[src/rtl/seq_alu_pkg.sv]
// Shared opcodes and FSM encoding for the sequential ALU.
package seq_alu_pkg;

    localparam logic [2:0] OP_ADD = 3'b000;
    localparam logic [2:0] OP_OR  = 3'b001;
    localparam logic [2:0] OP_SUB = 3'b010;
    localparam logic [2:0] OP_XOR = 3'b011;
    localparam logic [2:0] OP_AND = 3'b100;
    localparam logic [2:0] OP_SHL = 3'b101;
    localparam logic [2:0] OP_SHR = 3'b110;
    localparam logic [2:0] OP_MUL = 3'b111;

    typedef enum logic [1:0] {
        S_IDLE = 2'b00,
        S_BUSY = 2'b01,
        S_DONE = 2'b10
    } state_t;

endpackage

[src/rtl/alu_mul_serial.sv]
// Unsigned shift-add multiplier, one multiplier bit per cycle.
module alu_mul_serial #(
    parameter int WIDTH = 4
) (
    input  logic               clk,
    input  logic               rst_n,
    input  logic               start,
    input  logic [WIDTH-1:0]   a,
    input  logic [WIDTH-1:0]   b,
    output logic               done,
    output logic [2*WIDTH-1:0] product
);

    localparam int CW = $clog2(WIDTH + 1);
    localparam logic [CW-1:0] LAST = CW'(WIDTH);

    logic               busy;
    logic [CW-1:0]      cnt;
    logic [2*WIDTH-1:0] acc;
    logic [2*WIDTH-1:0] mcand;
    logic [WIDTH-1:0]   mplier;

    // Bit 0 is folded in on the start edge so the product lands after WIDTH edges.
    always_ff @(posedge clk or negedge rst_n) begin
        if (!rst_n) begin
            busy   <= 1'b0;
            cnt    <= '0;
            acc    <= '0;
            mcand  <= '0;
            mplier <= '0;
        end else if (start) begin
            busy   <= 1'b1;
            cnt    <= CW'(1);
            acc    <= b[0] ? {{WIDTH{1'b0}}, a} : '0;
            mcand  <= {{(WIDTH-1){1'b0}}, a, 1'b0};
            mplier <= b >> 1;
        end else if (busy) begin
            if (cnt == LAST) begin
                busy <= 1'b0;
            end else begin
                acc    <= acc + (mplier[0] ? mcand : '0);
                mcand  <= mcand << 1;
                mplier <= mplier >> 1;
                cnt    <= cnt + CW'(1);
            end
        end
    end

    assign done    = busy && (cnt == LAST);
    assign product = acc;

endmodule

[src/rtl/seq_alu.sv]
// Handshaked N-bit ALU: single-cycle logic ops plus a serial multiply,
// with registered result, high word and status flags.
module seq_alu
    import seq_alu_pkg::*;
#(
    parameter int WIDTH = 4
) (
    input  logic             clk,
    input  logic             rst_n,
    input  logic             in_valid,
    output logic             in_ready,
    input  logic [WIDTH-1:0] a,
    input  logic [WIDTH-1:0] b,
    input  logic [2:0]       opcode,
    output logic             out_valid,
    input  logic             out_ready,
    output logic [WIDTH-1:0] result,
    output logic [WIDTH-1:0] result_hi,
    output logic             flag_c,
    output logic             flag_z,
    output logic             flag_v,
    output logic             flag_n
);

    localparam int M = WIDTH - 1;
    localparam logic [WIDTH-1:0] SH_LIM = WIDTH'(WIDTH);

    state_t             state;
    logic               accept;
    logic               start;
    logic               mul_done;
    logic [2*WIDTH-1:0] product;
    logic [WIDTH:0]     sum;
    logic [WIDTH:0]     dif;
    logic [WIDTH-1:0]   res;
    logic               c;
    logic               v;

    assign in_ready = (state == S_IDLE);
    assign accept   = in_valid && in_ready;
    assign start    = accept && (opcode == OP_MUL);
    assign sum      = {1'b0, a} + {1'b0, b};
    assign dif      = {1'b0, a} - {1'b0, b};

    always_comb begin
        res = '0;
        c   = 1'b0;
        v   = 1'b0;
        case (opcode)
            OP_ADD: begin
                res = sum[M:0];
                c   = sum[WIDTH];
                v   = (a[M] == b[M]) && (res[M] != a[M]);
            end
            OP_SUB: begin
                res = dif[M:0];
                c   = dif[WIDTH];
                v   = (a[M] != b[M]) && (res[M] != a[M]);
            end
            OP_OR:  res = a | b;
            OP_XOR: res = a ^ b;
            OP_AND: res = a & b;
            OP_SHL: res = (b >= SH_LIM) ? '0 : a << b;
            OP_SHR: res = (b >= SH_LIM) ? '0 : a >> b;
            default: ;
        endcase
    end

    alu_mul_serial #(.WIDTH(WIDTH)) u_mul (
        .clk     (clk),
        .rst_n   (rst_n),
        .start   (start),
        .a       (a),
        .b       (b),
        .done    (mul_done),
        .product (product)
    );

    always_ff @(posedge clk or negedge rst_n) begin
        if (!rst_n) begin
            state     <= S_IDLE;
            out_valid <= 1'b0;
            result    <= '0;
            result_hi <= '0;
            flag_c    <= 1'b0;
            flag_z    <= 1'b0;
            flag_v    <= 1'b0;
            flag_n    <= 1'b0;
        end else begin
            case (state)
                S_IDLE: begin
                    if (accept && opcode == OP_MUL) begin
                        state <= S_BUSY;
                    end else if (accept) begin
                        state     <= S_DONE;
                        out_valid <= 1'b1;
                        result    <= res;
                        result_hi <= '0;
                        flag_c    <= c;
                        flag_z    <= (res == '0);
                        flag_v    <= v;
                        flag_n    <= res[M];
                    end
                end
                S_BUSY: begin
                    if (mul_done) begin
                        state     <= S_DONE;
                        out_valid <= 1'b1;
                        result    <= product[M:0];
                        result_hi <= product[2*WIDTH-1:WIDTH];
                        flag_c    <= |product[2*WIDTH-1:WIDTH];
                        flag_z    <= (product == '0);
                        flag_v    <= 1'b0;
                        flag_n    <= product[2*WIDTH-1];
                    end
                end
                S_DONE: begin
                    if (out_ready) begin
                        state     <= S_IDLE;
                        out_valid <= 1'b0;
                    end
                end
                default: begin
                    state     <= S_IDLE;
                    out_valid <= 1'b0;
                end
            endcase
        end
    end

endmodule

[config.mk]
export PLATFORM = ihp-sg13g2
export DESIGN_NAME = seq_alu
export DESIGN_NICKNAME = d
export VERILOG_FILES = /design/src/rtl/seq_alu_pkg.sv /design/src/rtl/alu_mul_serial.sv /design/src/rtl/seq_alu.sv
export SDC_FILE = /design/constraint.sdc
export NUM_CORES = 1
export LEC_CHECK = 0
export BUFFER_PORTS_ARGS = -buffer_cell sg13g2_buf_2
export CAP_MARGIN = 40
export CORE_UTILIZATION = 54
export DETAILED_ROUTE_END_ITERATION = 8
export GPL_ROUTABILITY_DRIVEN = 0
export HOLD_SLACK_MARGIN = 0.1
export PLACE_DENSITY_LB_ADDON = 0.15
export SYNTH_ARGS = -nofsm -noshare
export SYNTH_HDL_FRONTEND = slang
export SYNTH_SLANG_ARGS = --single-unit
export TNS_END_PERCENT = 1
[constraint.sdc]
create_clock -name clk -period 1.3 [get_ports clk]
set_input_delay 0.195 -clock clk [delete_from_list [all_inputs] [get_ports clk]]
set_output_delay 0.195 -clock clk [all_outputs]
set_load 0.005 [all_outputs]
### Yosys cells after proc, flatten, opt, wreduce, memory -nomap -nowiden

Index checks and enable logic that the tools add are counted.

| storage, ports and cells | value |
|---|---|
| bits in registers | 39 |
| bits of input ports | 15 |

| operators by class | value |
|---|---|
| add/subtract/negate cells | 4 |
| magnitude comparators | 1 |
| equality and inequality tests | 20 |
| shift operators | 2 |
| mux-type cells | 56 |
| bitwise gates (word level) | 3 |
| reduce and logical (&&, ||, !) cells | 16 |

Operators by type and width:

| kind | count |
|---|---|
| 8-bit 2-to-1 mux | 7 |
| 4-bit 2-to-1 mux | 12 |
| 4-bit one-hot mux with 7 select lines | 1 |
| 1-bit 2-to-1 mux | 19 |
| 4-bit one-hot mux with 2 select lines | 2 |
| 3-bit equality test, second input constant | 5 |
| 1-bit one-hot mux with 2 select lines | 6 |
| 3-bit 2-to-1 mux | 3 |
| 8-bit adder | 1 |
| 8-bit zero test | 1 |
| 2-bit 2-to-1 mux | 4 |
| 2-bit inequality test, second input constant | 4 |
| 4-bit AND reduction | 2 |
| 3-bit by 2-bit equality test with 1-bit output, second input constant | 2 |
| 2-bit one-hot mux with 3 select lines | 1 |
| 4-bit by 4-bit adder with 5-bit output | 1 |
| 1-bit logical AND | 5 |
| 4-bit by 4-bit subtractor with 5-bit output | 1 |
| 4-bit bitwise AND | 1 |
| 4-bit by 3-bit greater-or-equal comparator with 1-bit output, second input constant | 1 |
| 4-bit zero test | 1 |
| 4-bit bitwise OR | 1 |
| 2-bit nonzero test | 2 |
| 4-bit OR reduction | 1 |
| 16 further kinds | 18 |

### Depth between registers and ports, before layout

Gate-level depths: netlist of the first run.

| logic depth | value |
|---|---|
| word-level depth | 7 |
| mapped depth | 10 |
| depth with buffers taken out | 7 |

### By module

A second synthesis of the first run with hierarchy kept.

| unflattened totals | value |
|---|---|
| cells, all modules | 359 |
| area, all modules | 4893.1 µm² |

Modules (own cells, without submodules):

| module | times used | cells each | area an instance (µm²) | sequential area each (µm²) |
|---|---|---|---|---|
| seq_alu | 1 | 214 | 2666.8 | 734.8 |
| alu_mul_serial | 1 | 145 | 2226.3 | 1077.8 |

### Worst setup path after synthesis of the first run

OpenSTA, ideal clock, no wires.

| path | value |
|---|---|
| kind | reg2reg |
| from | register u_mul.acc[2], in the netlist u_mul.product[2] |
| to | register u_mul.acc[7], in the netlist u_mul.product[7] |
| library setup time | 122 ps |
| data arrival time | 1111 ps |
| required time | 1178 ps |
| setup slack | 67 ps |
| stages on the path, launching flop included | 8 |
| path buffers | 0 |
| path through | dfrbpq_1 -> a22oi_1 -> or3_1 -> nand3_1 -> a221oi_1 -> o21ai_1 -> a21oi_2 -> mux2_1 |

| between the ends | value |
|---|---|
| longest elaborated chain between the ends | 4 |

RTL lines:

| element | line | RTL |
|---|---|---|
| start: declaration | alu_mul_serial.sv:19 | `logic [2*WIDTH-1:0] acc;` |
| start signal: assignment | alu_mul_serial.sv:34 | `acc <= b[0] ? {{WIDTH{1'b0}}, a} : '0;` |
| start signal: assignment | alu_mul_serial.sv:41 | `acc <= acc + (mplier[0] ? mcand : '0);` |
| 8-bit adder | alu_mul_serial.sv:41 |  |
| 8-bit 2-to-1 mux | alu_mul_serial.sv:38 | `if (cnt == LAST) begin` |
| 8-bit 2-to-1 mux | alu_mul_serial.sv:37 | `end else if (busy) begin` |
| 8-bit 2-to-1 mux | alu_mul_serial.sv:31 | `end else if (start) begin` |

No other way between the ends. The select of a mux whose other input is x is not followed.
A chain may end at the register's enable or synchronous reset.

### Worst setup path after layout of the first run

| path | value |
|---|---|
| from | register u_mul.acc[2], in the netlist u_mul.product[2] |
| to | register u_mul.acc[6], in the netlist u_mul.product[6] |

Same word-level chain as after synthesis.

==> results of run 1 <==
## worst max-delay path, cell delays in order, from the launching register on
cell and delay (ps):
dfrbpq_2 210, a22oi_1 100, or3_1 190, nand3_1 70
buf_1 80, a21oi_1 80, or3_1 160, a21oi_1 90
mux2_1 170
## per-layer routing
layer | vias up | global-route usage | wire length [microns] | part of all wire
Metal5 | - | 0 | 0 | 0
Metal4 | 0 | 0 | 477 | 0.046
Metal3 | 97 | 0.1197 | 4194 | 0.40
Metal2 | 1355 | 0.2360 | 5696 | 0.55
Metal1 | 1526 | - | - | -
## timing repair
item	4_1_cts	5_1_grt
setup buffers	1	5
endpoints found under the hold margin	0	1
hold buffers	0	1
cloned	0	0
setup endpoints to repair	1	7
resized for setup	1	3
pin swaps	3	6
## path summary, 6_finish.rpt
check	from	to	slack [ps]	depth (start not counted)
setup / recovery	u_mul.product[2]$_DFFE_PN0P_	u_mul.product[6]$_DFFE_PN0P_	30	8
hold / removal	rst_n	u_mul.mcand[4]$_DFFE_PN0P_	210	1
setup reg to reg	u_mul.product[2]$_DFFE_PN0P_	u_mul.product[6]$_DFFE_PN0P_	30	8
min in group clk	a[3]	u_mul.product[3]$_DFFE_PN0P_	260	4
max in group asynchronous	rst_n	result_hi[0]$_DFFE_PN0P_	790	2
hold reg to reg	result_hi[1]$_DFFE_PN0P_	result_hi[1]$_DFFE_PN0P_	280	2
## report_power, final
group	internal, uW	switching [uW]
logic	622	649
clock network	260	256
registers	2110	217
## state kept, by name (all words and copies together), names as in the netlist
name and count:
result 4, flag_n 1, flag_v 1, flag_c 1, u_mul.cnt 3, state 2
flag_z 1, u_mul.mplier 3, u_mul.busy 1, u_mul.mcand 7, u_mul.product 8, out_valid 1
result_hi 4
## synth_stat cells, types with 3 or more instances
cell type and count:
o21ai_1 45, nand2_1 39, dfrbpq_1 37, a21oi_1 35, nor2_1 25, inv_1 17, nand3_1 16, nand2b_1 11
a22oi_1 10, buf_1 10, nor2b_1 10, a21o_1 9, mux2_1 9, a221oi_1 8, and2_1 7, buf_2 6
nor3_1 6, or2_1 6, or3_1 6, xnor2_1 6, xor2_1 5, nand3b_1 4, nand4_1 4, buf_8 3
inv_2 3
## final cells by class
cell class,instances,area share
clock buffer,9,0.02196
clock inverter,3,0.002745
inverter,21,0.02104
multi-input combinational,274,0.4581
sequential,37,0.3053
timing repair buffer,140,0.1909
## cells in the final DEF (no fill, tap or decap), drive strengths merged, types with 10 or more instances in the layout
cell | Yosys | routed
nand3 | 16 | 16
inv | 21 | 24
nand2 | 40 | 40
nor2 | 25 | 25
nor2b | 10 | 10
a22oi | 10 | 10
o21ai | 45 | 45
nand2b | 12 | 12
a21oi | 37 | 37
buf | 21 | 148
dfrbpq | 37 | 37
## metrics by stage
stage	setup WS (ps)	cell area, sq um	utilization	total power, uW	TNS (ps)
after global routing	-66.21	5949	0.6935	4355	-122.2
final	34.57	5949	0.6935	4109	0
after floorplan	66.94	4886	-	3079	0
after detailed placement	-113.6	5735	0.6686	3552	-896.7
after CTS	14.33	5893	0.6870	4079	0
after global placement	-118.6	5735	0.6686	3502	-607.1
## cell families (layout without fill, tap and decap cells)
| kind of cell | Yosys count | count (layout) |
|---|---|---|
| compound gates | 109 | 109 |
| xor+xnor | 11 | 11 |
| buf+inv | 42 | 173 |
| flops | 37 | 37 |
| mux | 9 | 9 |
| simple gates | 145 | 145 |
==> flow_summary_export.csv, run 1 <==
group,metric,value,unit
global_route,grt_pass1_wl,16.87,mm
final_layout,n_fill_cell,467,
yosys,yosys-top-cells-area,"dfrbpq_1, o21ai_1, a21oi_1",
floorplanning,io_pins,29,
setup_path,endpoint_kind,"register",
floorplanning,rows,24,
job,drv_cap,0,
final_layout,num_antenna_cells,0,
yosys,syn_area_per_cell,13.84,sq um
timing,period_minus_slack,1265,ps
yosys,synth.net_count,368,
yosys,syn_inst,353,
yosys,yosys.area_share.simple,0.2670,
cts,cts_tree,"done",
run_status,outcome,"finished clean",
cts,insertion_delay,220,ps
setup_path,crit_path_start_kind,"register",
setup_path,cp.required,1410,ps
routing,via_count,2978,
cts,clock_path_buffers,2,
floorplanning,start_util,0.5696,
final_layout,ff_latch_area,1816,sq um
routing,avgRoutedWirePerCell,21.42,microns
timing,slew_violations,0,
yosys,yosysWarnings,1,
setup_path,cp_max_fo,4,
yosys,yosys.area_share.xor_xnor,0.03268,
routing,detailedRoute.firstIterationViolations,237,
global_route,grt_pass1_vias,2825,
floorplanning,die_h,130.1,microns
timing,drv_fanout,0,
yosys,yosysSeqAreaShare,0.3710,
timing,maxSlewHeadroom,0.8880,
yosys,netlist_area,4886,sq um
timing,worst_pin_slew,280.8,ps
min_path,hp-class,"input port to asynchronous set/reset pin",
global_route,grt_start_max_net_pins,9,
global_route,grt_usage,0.08508,
final_layout,multiInputGateArea,2725,sq um
setup_path,worst_ep_arrival_time,1370,ps
yosys,ys_ff_latch,37,
yosys,synth_area_leader_cell,"dfrbpq_1",
yosys,ys.flop_type,"dfrbpq_1",
cts,numCtsBuffers,9,
timing,max_freq,790.2,MHz
routing,firstDrtPassIters,4,
cts,cts-root-buf,"buf_4",
cts,cts_htree_levels,3,
floorplanning,die_x,130.1,microns
timing,fin_skew,2.666,ps
routing,drc,0,
power,power.density,690.7,nW/um^2
setup_path,crit_type,"register to register",
yosys,yosysUniqueCellTypes,36,
placement,port_buffers,28,
routing,via_per_inst,6.153,
power,p_leak,0.1880,uW
final_layout,drive_above_1_share,0.1426,
timing,hold_viol,0,
final_layout,syn2layout_area_growth,21.76,%
timing,whs,207.3,ps
timing,min_period_over_period,0.9734,
floorplanning,die_area,16930,sq um
placement,dp_hpwl,8.301,mm
power,ir_drop,5.640,mV
timing,rsz0062_at_grt,"yes",
timing,setup_viol,0,
cts,clk_pin_slew,40,ps
global_route,grt-ovfl-total,0,
floorplanning,core-area,8578,sq um
yosys,synth_compound_area_frac,0.2239,
global_route,antenna_found_initial,0,
final_layout,fin_cells,484,
yosys,synthMuxAreaShare,0.03342,
routing,drtAntennaViolNets,0,
yosys,synth_comb_area_leader,"simple AND/OR/NAND/NOR gates",
final_layout,nets,498,
placement,placed_cells_incl_taps,465,
yosys,yosys.area.top_type_share,0.3710,
floorplanning,tap_cells,0,
routing,wl,10.37,mm
cts,clock_sinks,37,
Power figures use the tool's default switching activity.
==> run 2: changes to the inputs <==
--- a/config.mk
+++ b/config.mk
@@ -7,7 +7,7 @@
 export LEC_CHECK = 0
 export BUFFER_PORTS_ARGS = -buffer_cell sg13g2_buf_2
 export CAP_MARGIN = 40
-export CORE_UTILIZATION = 54
+export CORE_UTILIZATION = 60
 export DETAILED_ROUTE_END_ITERATION = 8
 export GPL_ROUTABILITY_DRIVEN = 0
 export HOLD_SLACK_MARGIN = 0.1
==> constraint.sdc (replaced) <==
create_clock -name clk -period 1.5 [get_ports clk]
set_input_delay 0.225 -clock clk [delete_from_list [all_inputs] [get_ports clk]]
set_output_delay 0.225 -clock clk [all_outputs]
set_load 0.005 [all_outputs]
==> run 2 against run 1 <==
Fmax shrank 9.6%; via count shrank 9.4%; combinational power shrank 22%; critical path type unchanged; largest power group unchanged; highest routed layer unchanged.
==> flow_summary_export.csv, run 2 (synthesis gave the netlist of run 1 again) <==
group,metric,value,unit
run_status,outcome,"finished clean",
cts,cts_hold_buffers,0,
final_layout,num_antenna_cells,0,
global_route,grt_pass1_wl,15.64,mm
min_path,hp-class,"input port to register",
global_route,grt_start_max_net_pins,9,
timing,rsz0062_at_grt,"no",
floorplanning,die_x,125.2,microns
timing,worst_pin_slew,274.4,ps
global_route,grt_usage,0.08666,
setup_path,cp_max_fo,5,
timing,min_period_over_period,0.9330,
setup_path,worst-path-buf-inv,1,
setup_path,cp_top_family,"simple AND/OR/NAND/NOR gates",
routing,via_count,2697,
placement,dp_hpwl,7.748,mm
floorplanning,die_h,125.2,microns
routing,firstDrtPassIters,4,
final_layout,layout_commonest_cell,"o21ai_1",
routing,avgRoutedWirePerCell,22.39,microns
routing,drtAntennaViolNets,0,
floorplanning,io_pins,29,
setup_path,crit_path_start_kind,"register",
floorplanning,die_area,15690,sq um
cts,cts_resized,0,
placement,port_buffers,28,
global_route,grt_pass1_vias,2672,
cts,postCtsSetupBuffers,0,
floorplanning,start_util,0.6261,
job,drv_cap,0,
cts,cts_tree,"done",
timing,maxSlewHeadroom,0.8905,
cts,cts_htree_levels,3,
cts,clock_sinks,37,
power,power.density,626.0,nW/um^2
timing,fin_skew,5.056,ps
power,total_power,3461,uW
global_route,grt-ovfl-total,0,
setup_path,crit_path_top_delay_cell,"dfrbpq_1",
timing,period_minus_slack,1400,ps
setup_path,worst_ep_arrival_time,1500,ps
final_layout,nets,441,
setup_path,cp_cell_sequence,"a22oi_1 -> or3_1 -> nand3_1 -> buf_1 -> a21oi_1 -> or3_1 -> a21oi_1 -> mux2_1",
floorplanning,tap_cells,0,
final_layout,largest_reg_flops,8,
cts,clock_path_buffers,2,
power,p_leak,0.1630,uW
routing,detailedRoute.firstIterationViolations,149,
timing,setup_tns,0,ps
timing,max_freq,714.5,MHz
cts,cts-root-buf,"buf_4",
routing,drc,0,
setup_path,cp_slowest_stage_delay,240,ps
timing,setup_viol,0,
timing,hold_viol,0,
power,ir_drop,6.430,mV
global_route,antenna_found_initial,0,
cts,insertion_delay,220,ps
final_layout,drive_above_1_share,0.1405,
final_layout,final_cell_mix,"o21ai_1, buf_1, nand2_1",
routing,via_per_inst,6.316,
final_layout,syn2layout_area_growth,13.15,%
routing,wl,9.561,mm
cts,numCtsBuffers,9,
cts,clk_pin_slew,40,ps
setup_path,endpoint_kind,"register",
setup_path,cp.required,1600,ps
floorplanning,rows,23,
timing,drv_fanout,0,
floorplanning,core-area,7804,sq um
timing,slew_violations,0,
setup_path,crit_type,"register to register",
run 2: cell types whose count changed in the layout (fill, tap and decap cells not counted), sizes merged:
cell | previous run | this run
buf | 148 | 92
dlygate4sd3 | 1 | 0
run 2: path summary, 6_finish.rpt:
kind / cells after the start / from / endpoint / slack (ps)
min: 2 / out_ready / state[1]$_DFFE_PN0P_ / 160
min reg2reg: 2 / u_mul.product[0]$_DFFE_PN0P_ / u_mul.product[0]$_DFFE_PN0P_ / 290
max: 8 / u_mul.product[2]$_DFFE_PN0P_ / u_mul.product[6]$_DFFE_PN0P_ / 100
min in group asynchronous: 1 / rst_n / u_mul.mcand[1]$_DFFE_PN0P_ / 200
max reg2reg: 8 / u_mul.product[2]$_DFFE_PN0P_ / u_mul.product[6]$_DFFE_PN0P_ / 100
max in group asynchronous: 3 / rst_n / flag_v$_DFFE_PN0P_ / 820
run 2: layout make-up:
| cell class | instances | area [sq um] |
|---|---|---|
| clock buffers | 9 | 130.6 |
| clock inverters | 3 | 16.33 |
| fillers | 419 | 2275 |
| inverters | 21 | 125.2 |
| multi-input cells | 274 | 2722 |
| flip-flops and latches | 37 | 1813 |
| repair buffers | 83 | 722.1 |
run 2: power breakdown:
group	switching, uW	total [uW]	internal [uW]
logic	499	990	490
registers	212	2030	1820
clock network	213	439	225
run 2: metrics by stage:
stage | cell area, sq um | hold WS, ps | util | worst slack (ps) | std cells
floorplan | 4886 | 262.6 | - | 266.7 | 353
global placement | 5367 | 272.4 | 0.6877 | 41.06 | 413
detailed placement | 5367 | 279.4 | 0.6877 | 17.62 | 413
CTS | 5514 | 146.9 | 0.7066 | 118.5 | 425
global route | 5528 | 127.3 | 0.7084 | 9.476 | 427
finish | 5528 | 163.0 | 0.7084 | 100.5 | 427
run 2: worst reg2reg max path, stage by stage, from the launching register on:
cell and delay [ps]:
dfrbpq_1 240, a22oi_1 140, or3_1 190, nand3_1 80, buf_1 90, a21oi_1 90
or3_1 160, a21oi_1 100, mux2_1 190
run 2: routing by layer:
| layer | routed length [microns] | vias up | GRT usage |
|---|---|---|---|
| Metal5 | 0 | - | 0 |
| Metal4 | 581 | 0 | 0.0006088 |
| Metal3 | 3946 | 98 | 0.1241 |
| Metal2 | 5033 | 1181 | 0.2365 |
| Metal1 | - | 1418 | - |
==> run 3: changes to the inputs <==
--- a/config.mk
+++ b/config.mk
@@ -8,11 +8,13 @@
 export BUFFER_PORTS_ARGS = -buffer_cell sg13g2_buf_2
 export CAP_MARGIN = 40
 export CORE_UTILIZATION = 60
+export CTS_CLUSTER_DIAMETER = 80
 export DETAILED_ROUTE_END_ITERATION = 8
 export GPL_ROUTABILITY_DRIVEN = 0
 export HOLD_SLACK_MARGIN = 0.1
 export PLACE_DENSITY_LB_ADDON = 0.15
 export SYNTH_ARGS = -nofsm -noshare
 export SYNTH_HDL_FRONTEND = slang
+export SYNTH_HIERARCHICAL = 1
 export SYNTH_SLANG_ARGS = --single-unit
 export TNS_END_PERCENT = 1
==> run 3 against run 2 <==
Area after synthesis up 0.15%; final cell count down 1.4%; routed wire length down 2.7%; clock-buffer cell count unchanged; total power up 3.5%; sequential share of layout area up 0.74 points; non-clock buffer count down 12; highest routed layer unchanged.
==> flow_summary_export.csv, run 3 <==
group,metric,value,unit
routing,wl,9.303,mm
floorplanning,die_x,125.3,microns
power,ir_drop,3.967,mV
cts,clock_path_buffers,2,
yosys,ys_ff_latch,37,
timing,drv_fanout,0,
power,power.density,662.3,nW/um^2
timing,worst_slack,109.0,ps
cts,clk_pin_slew,40,ps
final_layout,syn2layout_area_growth,10.49,%
timing,whs,190.3,ps
floorplanning,start_util,0.6271,
cts,cts_tree,"done",
yosys,syn_area_per_cell,13.63,sq um
routing,detailedRoute.firstIterationViolations,249,
timing,setup_viol,0,
routing,via_per_inst,6.428,
final_layout,n_fill_cell,389,
floorplanning,rows,23,
final_layout,layout_commonest_cell,"nand2_1",
final_layout,final_cell_mix,"nand2_1, o21ai_1, buf_1",
job,drv_cap,0,
setup_path,cp_cell_sequence,"a21o_1 -> a221oi_1 -> o21ai_1 -> a221oi_1 -> nor2_1 -> mux2_1 -> mux2_1",
global_route,grt_start_max_net_pins,9,
timing,setup_tns,0,ps
timing,max_freq,718.9,MHz
min_path,hp-class,"input port to register",
timing,worst_pin_slew,289.4,ps
final_layout,drive_above_1_share,0.1188,
yosys,yosys-top-cells-area,"dfrbpq_1, o21ai_1, nand2_1",
run_status,outcome,"finished clean",
setup_path,r2r_slack,110,ps
timing,maxSlewHeadroom,0.8846,
floorplanning,core-area,7804,sq um
cts,clock_sinks,37,
global_route,grt-ovfl-total,0,
min_path,min_from,"out_ready",
global_route,antenna_found_initial,0,
yosys,yosysSeqAreaShare,0.3704,
global_route,grt_pass1_vias,2645,
timing,fin_skew,5.096,ps
yosys,netlist_area,4893,sq um
setup_path,worst-path-buf-inv,0,
final_layout,num_antenna_cells,0,
routing,via_count,2706,
cts,numCtsBuffers,9,
yosys,yosysWarnings,4,
setup_path,crit_path_start_kind,"register",
timing,slew_violations,0,
setup_path,crit_type,"register to register",
timing,rsz0062_at_grt,"yes",
setup_path,startpoint,"u_mul/product[1]$_DFFE_PN0P_",
final_layout,nets,435,
setup_path,timing.rr.start,"u_mul/product[1]$_DFFE_PN0P_",
yosys,syn_inst,359,
timing,min_period_over_period,0.9273,
yosys,synth_common_cells,"nand2_1, o21ai_1, dfrbpq_1, nor2_1, a21oi_1",
floorplanning,die_area,15700,sq um
global_route,grt_pass1_wl,15.45,mm
final_layout,largest_reg_flops,8,
floorplanning,io_pins,29,
routing,avgRoutedWirePerCell,22.10,microns
setup_path,cp_slowest_stage_delay,220,ps
timing,hold_viol,0,
placement,dp_hpwl,7.293,mm
cts,cts_htree_levels,3,
power,total_power,3581,uW
yosys,yosysUniqueCellTypes,34,
yosys,synth.net_count,374,
floorplanning,tap_cells,0,
floorplanning,die_h,125.3,microns
placement,port_buffers,28,
placement,pre_cts_ws,82.04,ps
yosys,ys.flop_type,"dfrbpq_1",
setup_path,cp_top_family,"compound AO/OA/AOI/OAI gates",
routing,firstDrtPassIters,4,
cts,cts-root-buf,"buf_4",
yosys,yosysMostFrequentCell,"nand2_1",
setup_path,cp_max_fo,5,
setup_path,worst_ep_arrival_time,1500,ps
global_route,grt_usage,0.08596,
setup_path,cp.required,1610,ps
setup_path,crit_path_top_delay_cell,"dfrbpq_1",
routing,drtAntennaViolNets,0,
power,p_leak,0.1741,uW
timing,period_minus_slack,1391,ps
routing,drc,0,
cts,insertion_delay,230,ps
setup_path,endpoint_kind,"register",
yosys,synth_area_leader_cell,"dfrbpq_1",
yosys,yosys.area.top_type_share,0.3704,
run 3: cell count changes after synthesis, sizes merged, moves of 3 or more:
cell    delta
nor3       +4
nand2b     -3
mux2       -4
and3       +4
a21oi      -6
o21ai      -4
nand4      +4
or3        -4
nor2      +11
xnor2      +9
a21o       -4
run 3: layout make-up:
| type | count | area [sq um] | area share |
|---|---|---|---|
| multi-input cells | 282 | 2767 | 0.5117 |
| flip-flops and latches | 37 | 1813 | 0.3352 |
| inverters | 19 | 105.2 | 0.01946 |
| repair buffers | 71 | 575.2 | 0.1064 |
| clock inverters | 3 | 16.33 | 0.003020 |
| clock buffers | 9 | 130.6 | 0.02416 |
run 3: path summary, 6_finish.rpt:
path                                                endpoint  cells after the start
worst max-delay path            u_mul/product[7]$_DFFE_PN0P_                      7
worst min-delay path                   out_valid$_DFFE_PN0P_                      4
worst max register to register  u_mul/product[7]$_DFFE_PN0P_                      7
worst min register to register         result[2]$_DFFE_PN0P_                      2
max in group asynchronous        u_mul/mplier[2]$_DFFE_PN0P_                      3
min in group asynchronous       u_mul/product[1]$_DFFE_PN0P_                      1
run 3: what timing repair did:
action                     4_1_cts  5_1_grt
setup endpoints to repair        0        6
resized for setup                0        2
hold buffers                     0        0
setup buffers                    0        0
run 3: cells by family (layout without fill, tap and decap cells):
logic type,count (synthesis),count (layout),synth area share
buffers and inverters,40,102,0.06563
muxes,5,5,0.01854
and+or+nand+nor,162,162,0.2929
AOI/OAI and AO/OA,95,95,0.1931
DFF,37,37,0.3704
xor gates and xnor gates,20,20,0.05933
run 3: layer usage:
metal | track usage | share of wire | wire length [microns] | vias to the layer above
Metal2 | 0.2210 | 0.50 | 4691 | 1220
Metal5 | 0 | 0 | 0 | -
Metal4 | 0.0006088 | 0.043 | 402 | 0
Metal1 | - | - | - | 1395
Metal3 | 0.1334 | 0.45 | 4209 | 91
run 3: power by group:
part           total [uW]  internal [uW]  switching, uW
Sequential           2100           1850            241
Combinational        1030            454            574
Clock                 457            226            231
Total                3580           2530           1050
run 3: through the flow:
stage	cells	instance area, sq um	util
after detailed placement	409	5251	0.6729
after global placement	409	5251	0.6729
after global routing	421	5407	0.6929
after floorplan	359	4893	-
final	421	5407	0.6929
after CTS	421	5398	0.6917
run 3: tightest hold or removal path: cells and delay by family:
| family | cells | cell delay, ps |
|---|---|---|
| compound gates | 1 | 40 |
| buf+inv | 1 | 50 |
| simple gates | 2 | 80 |
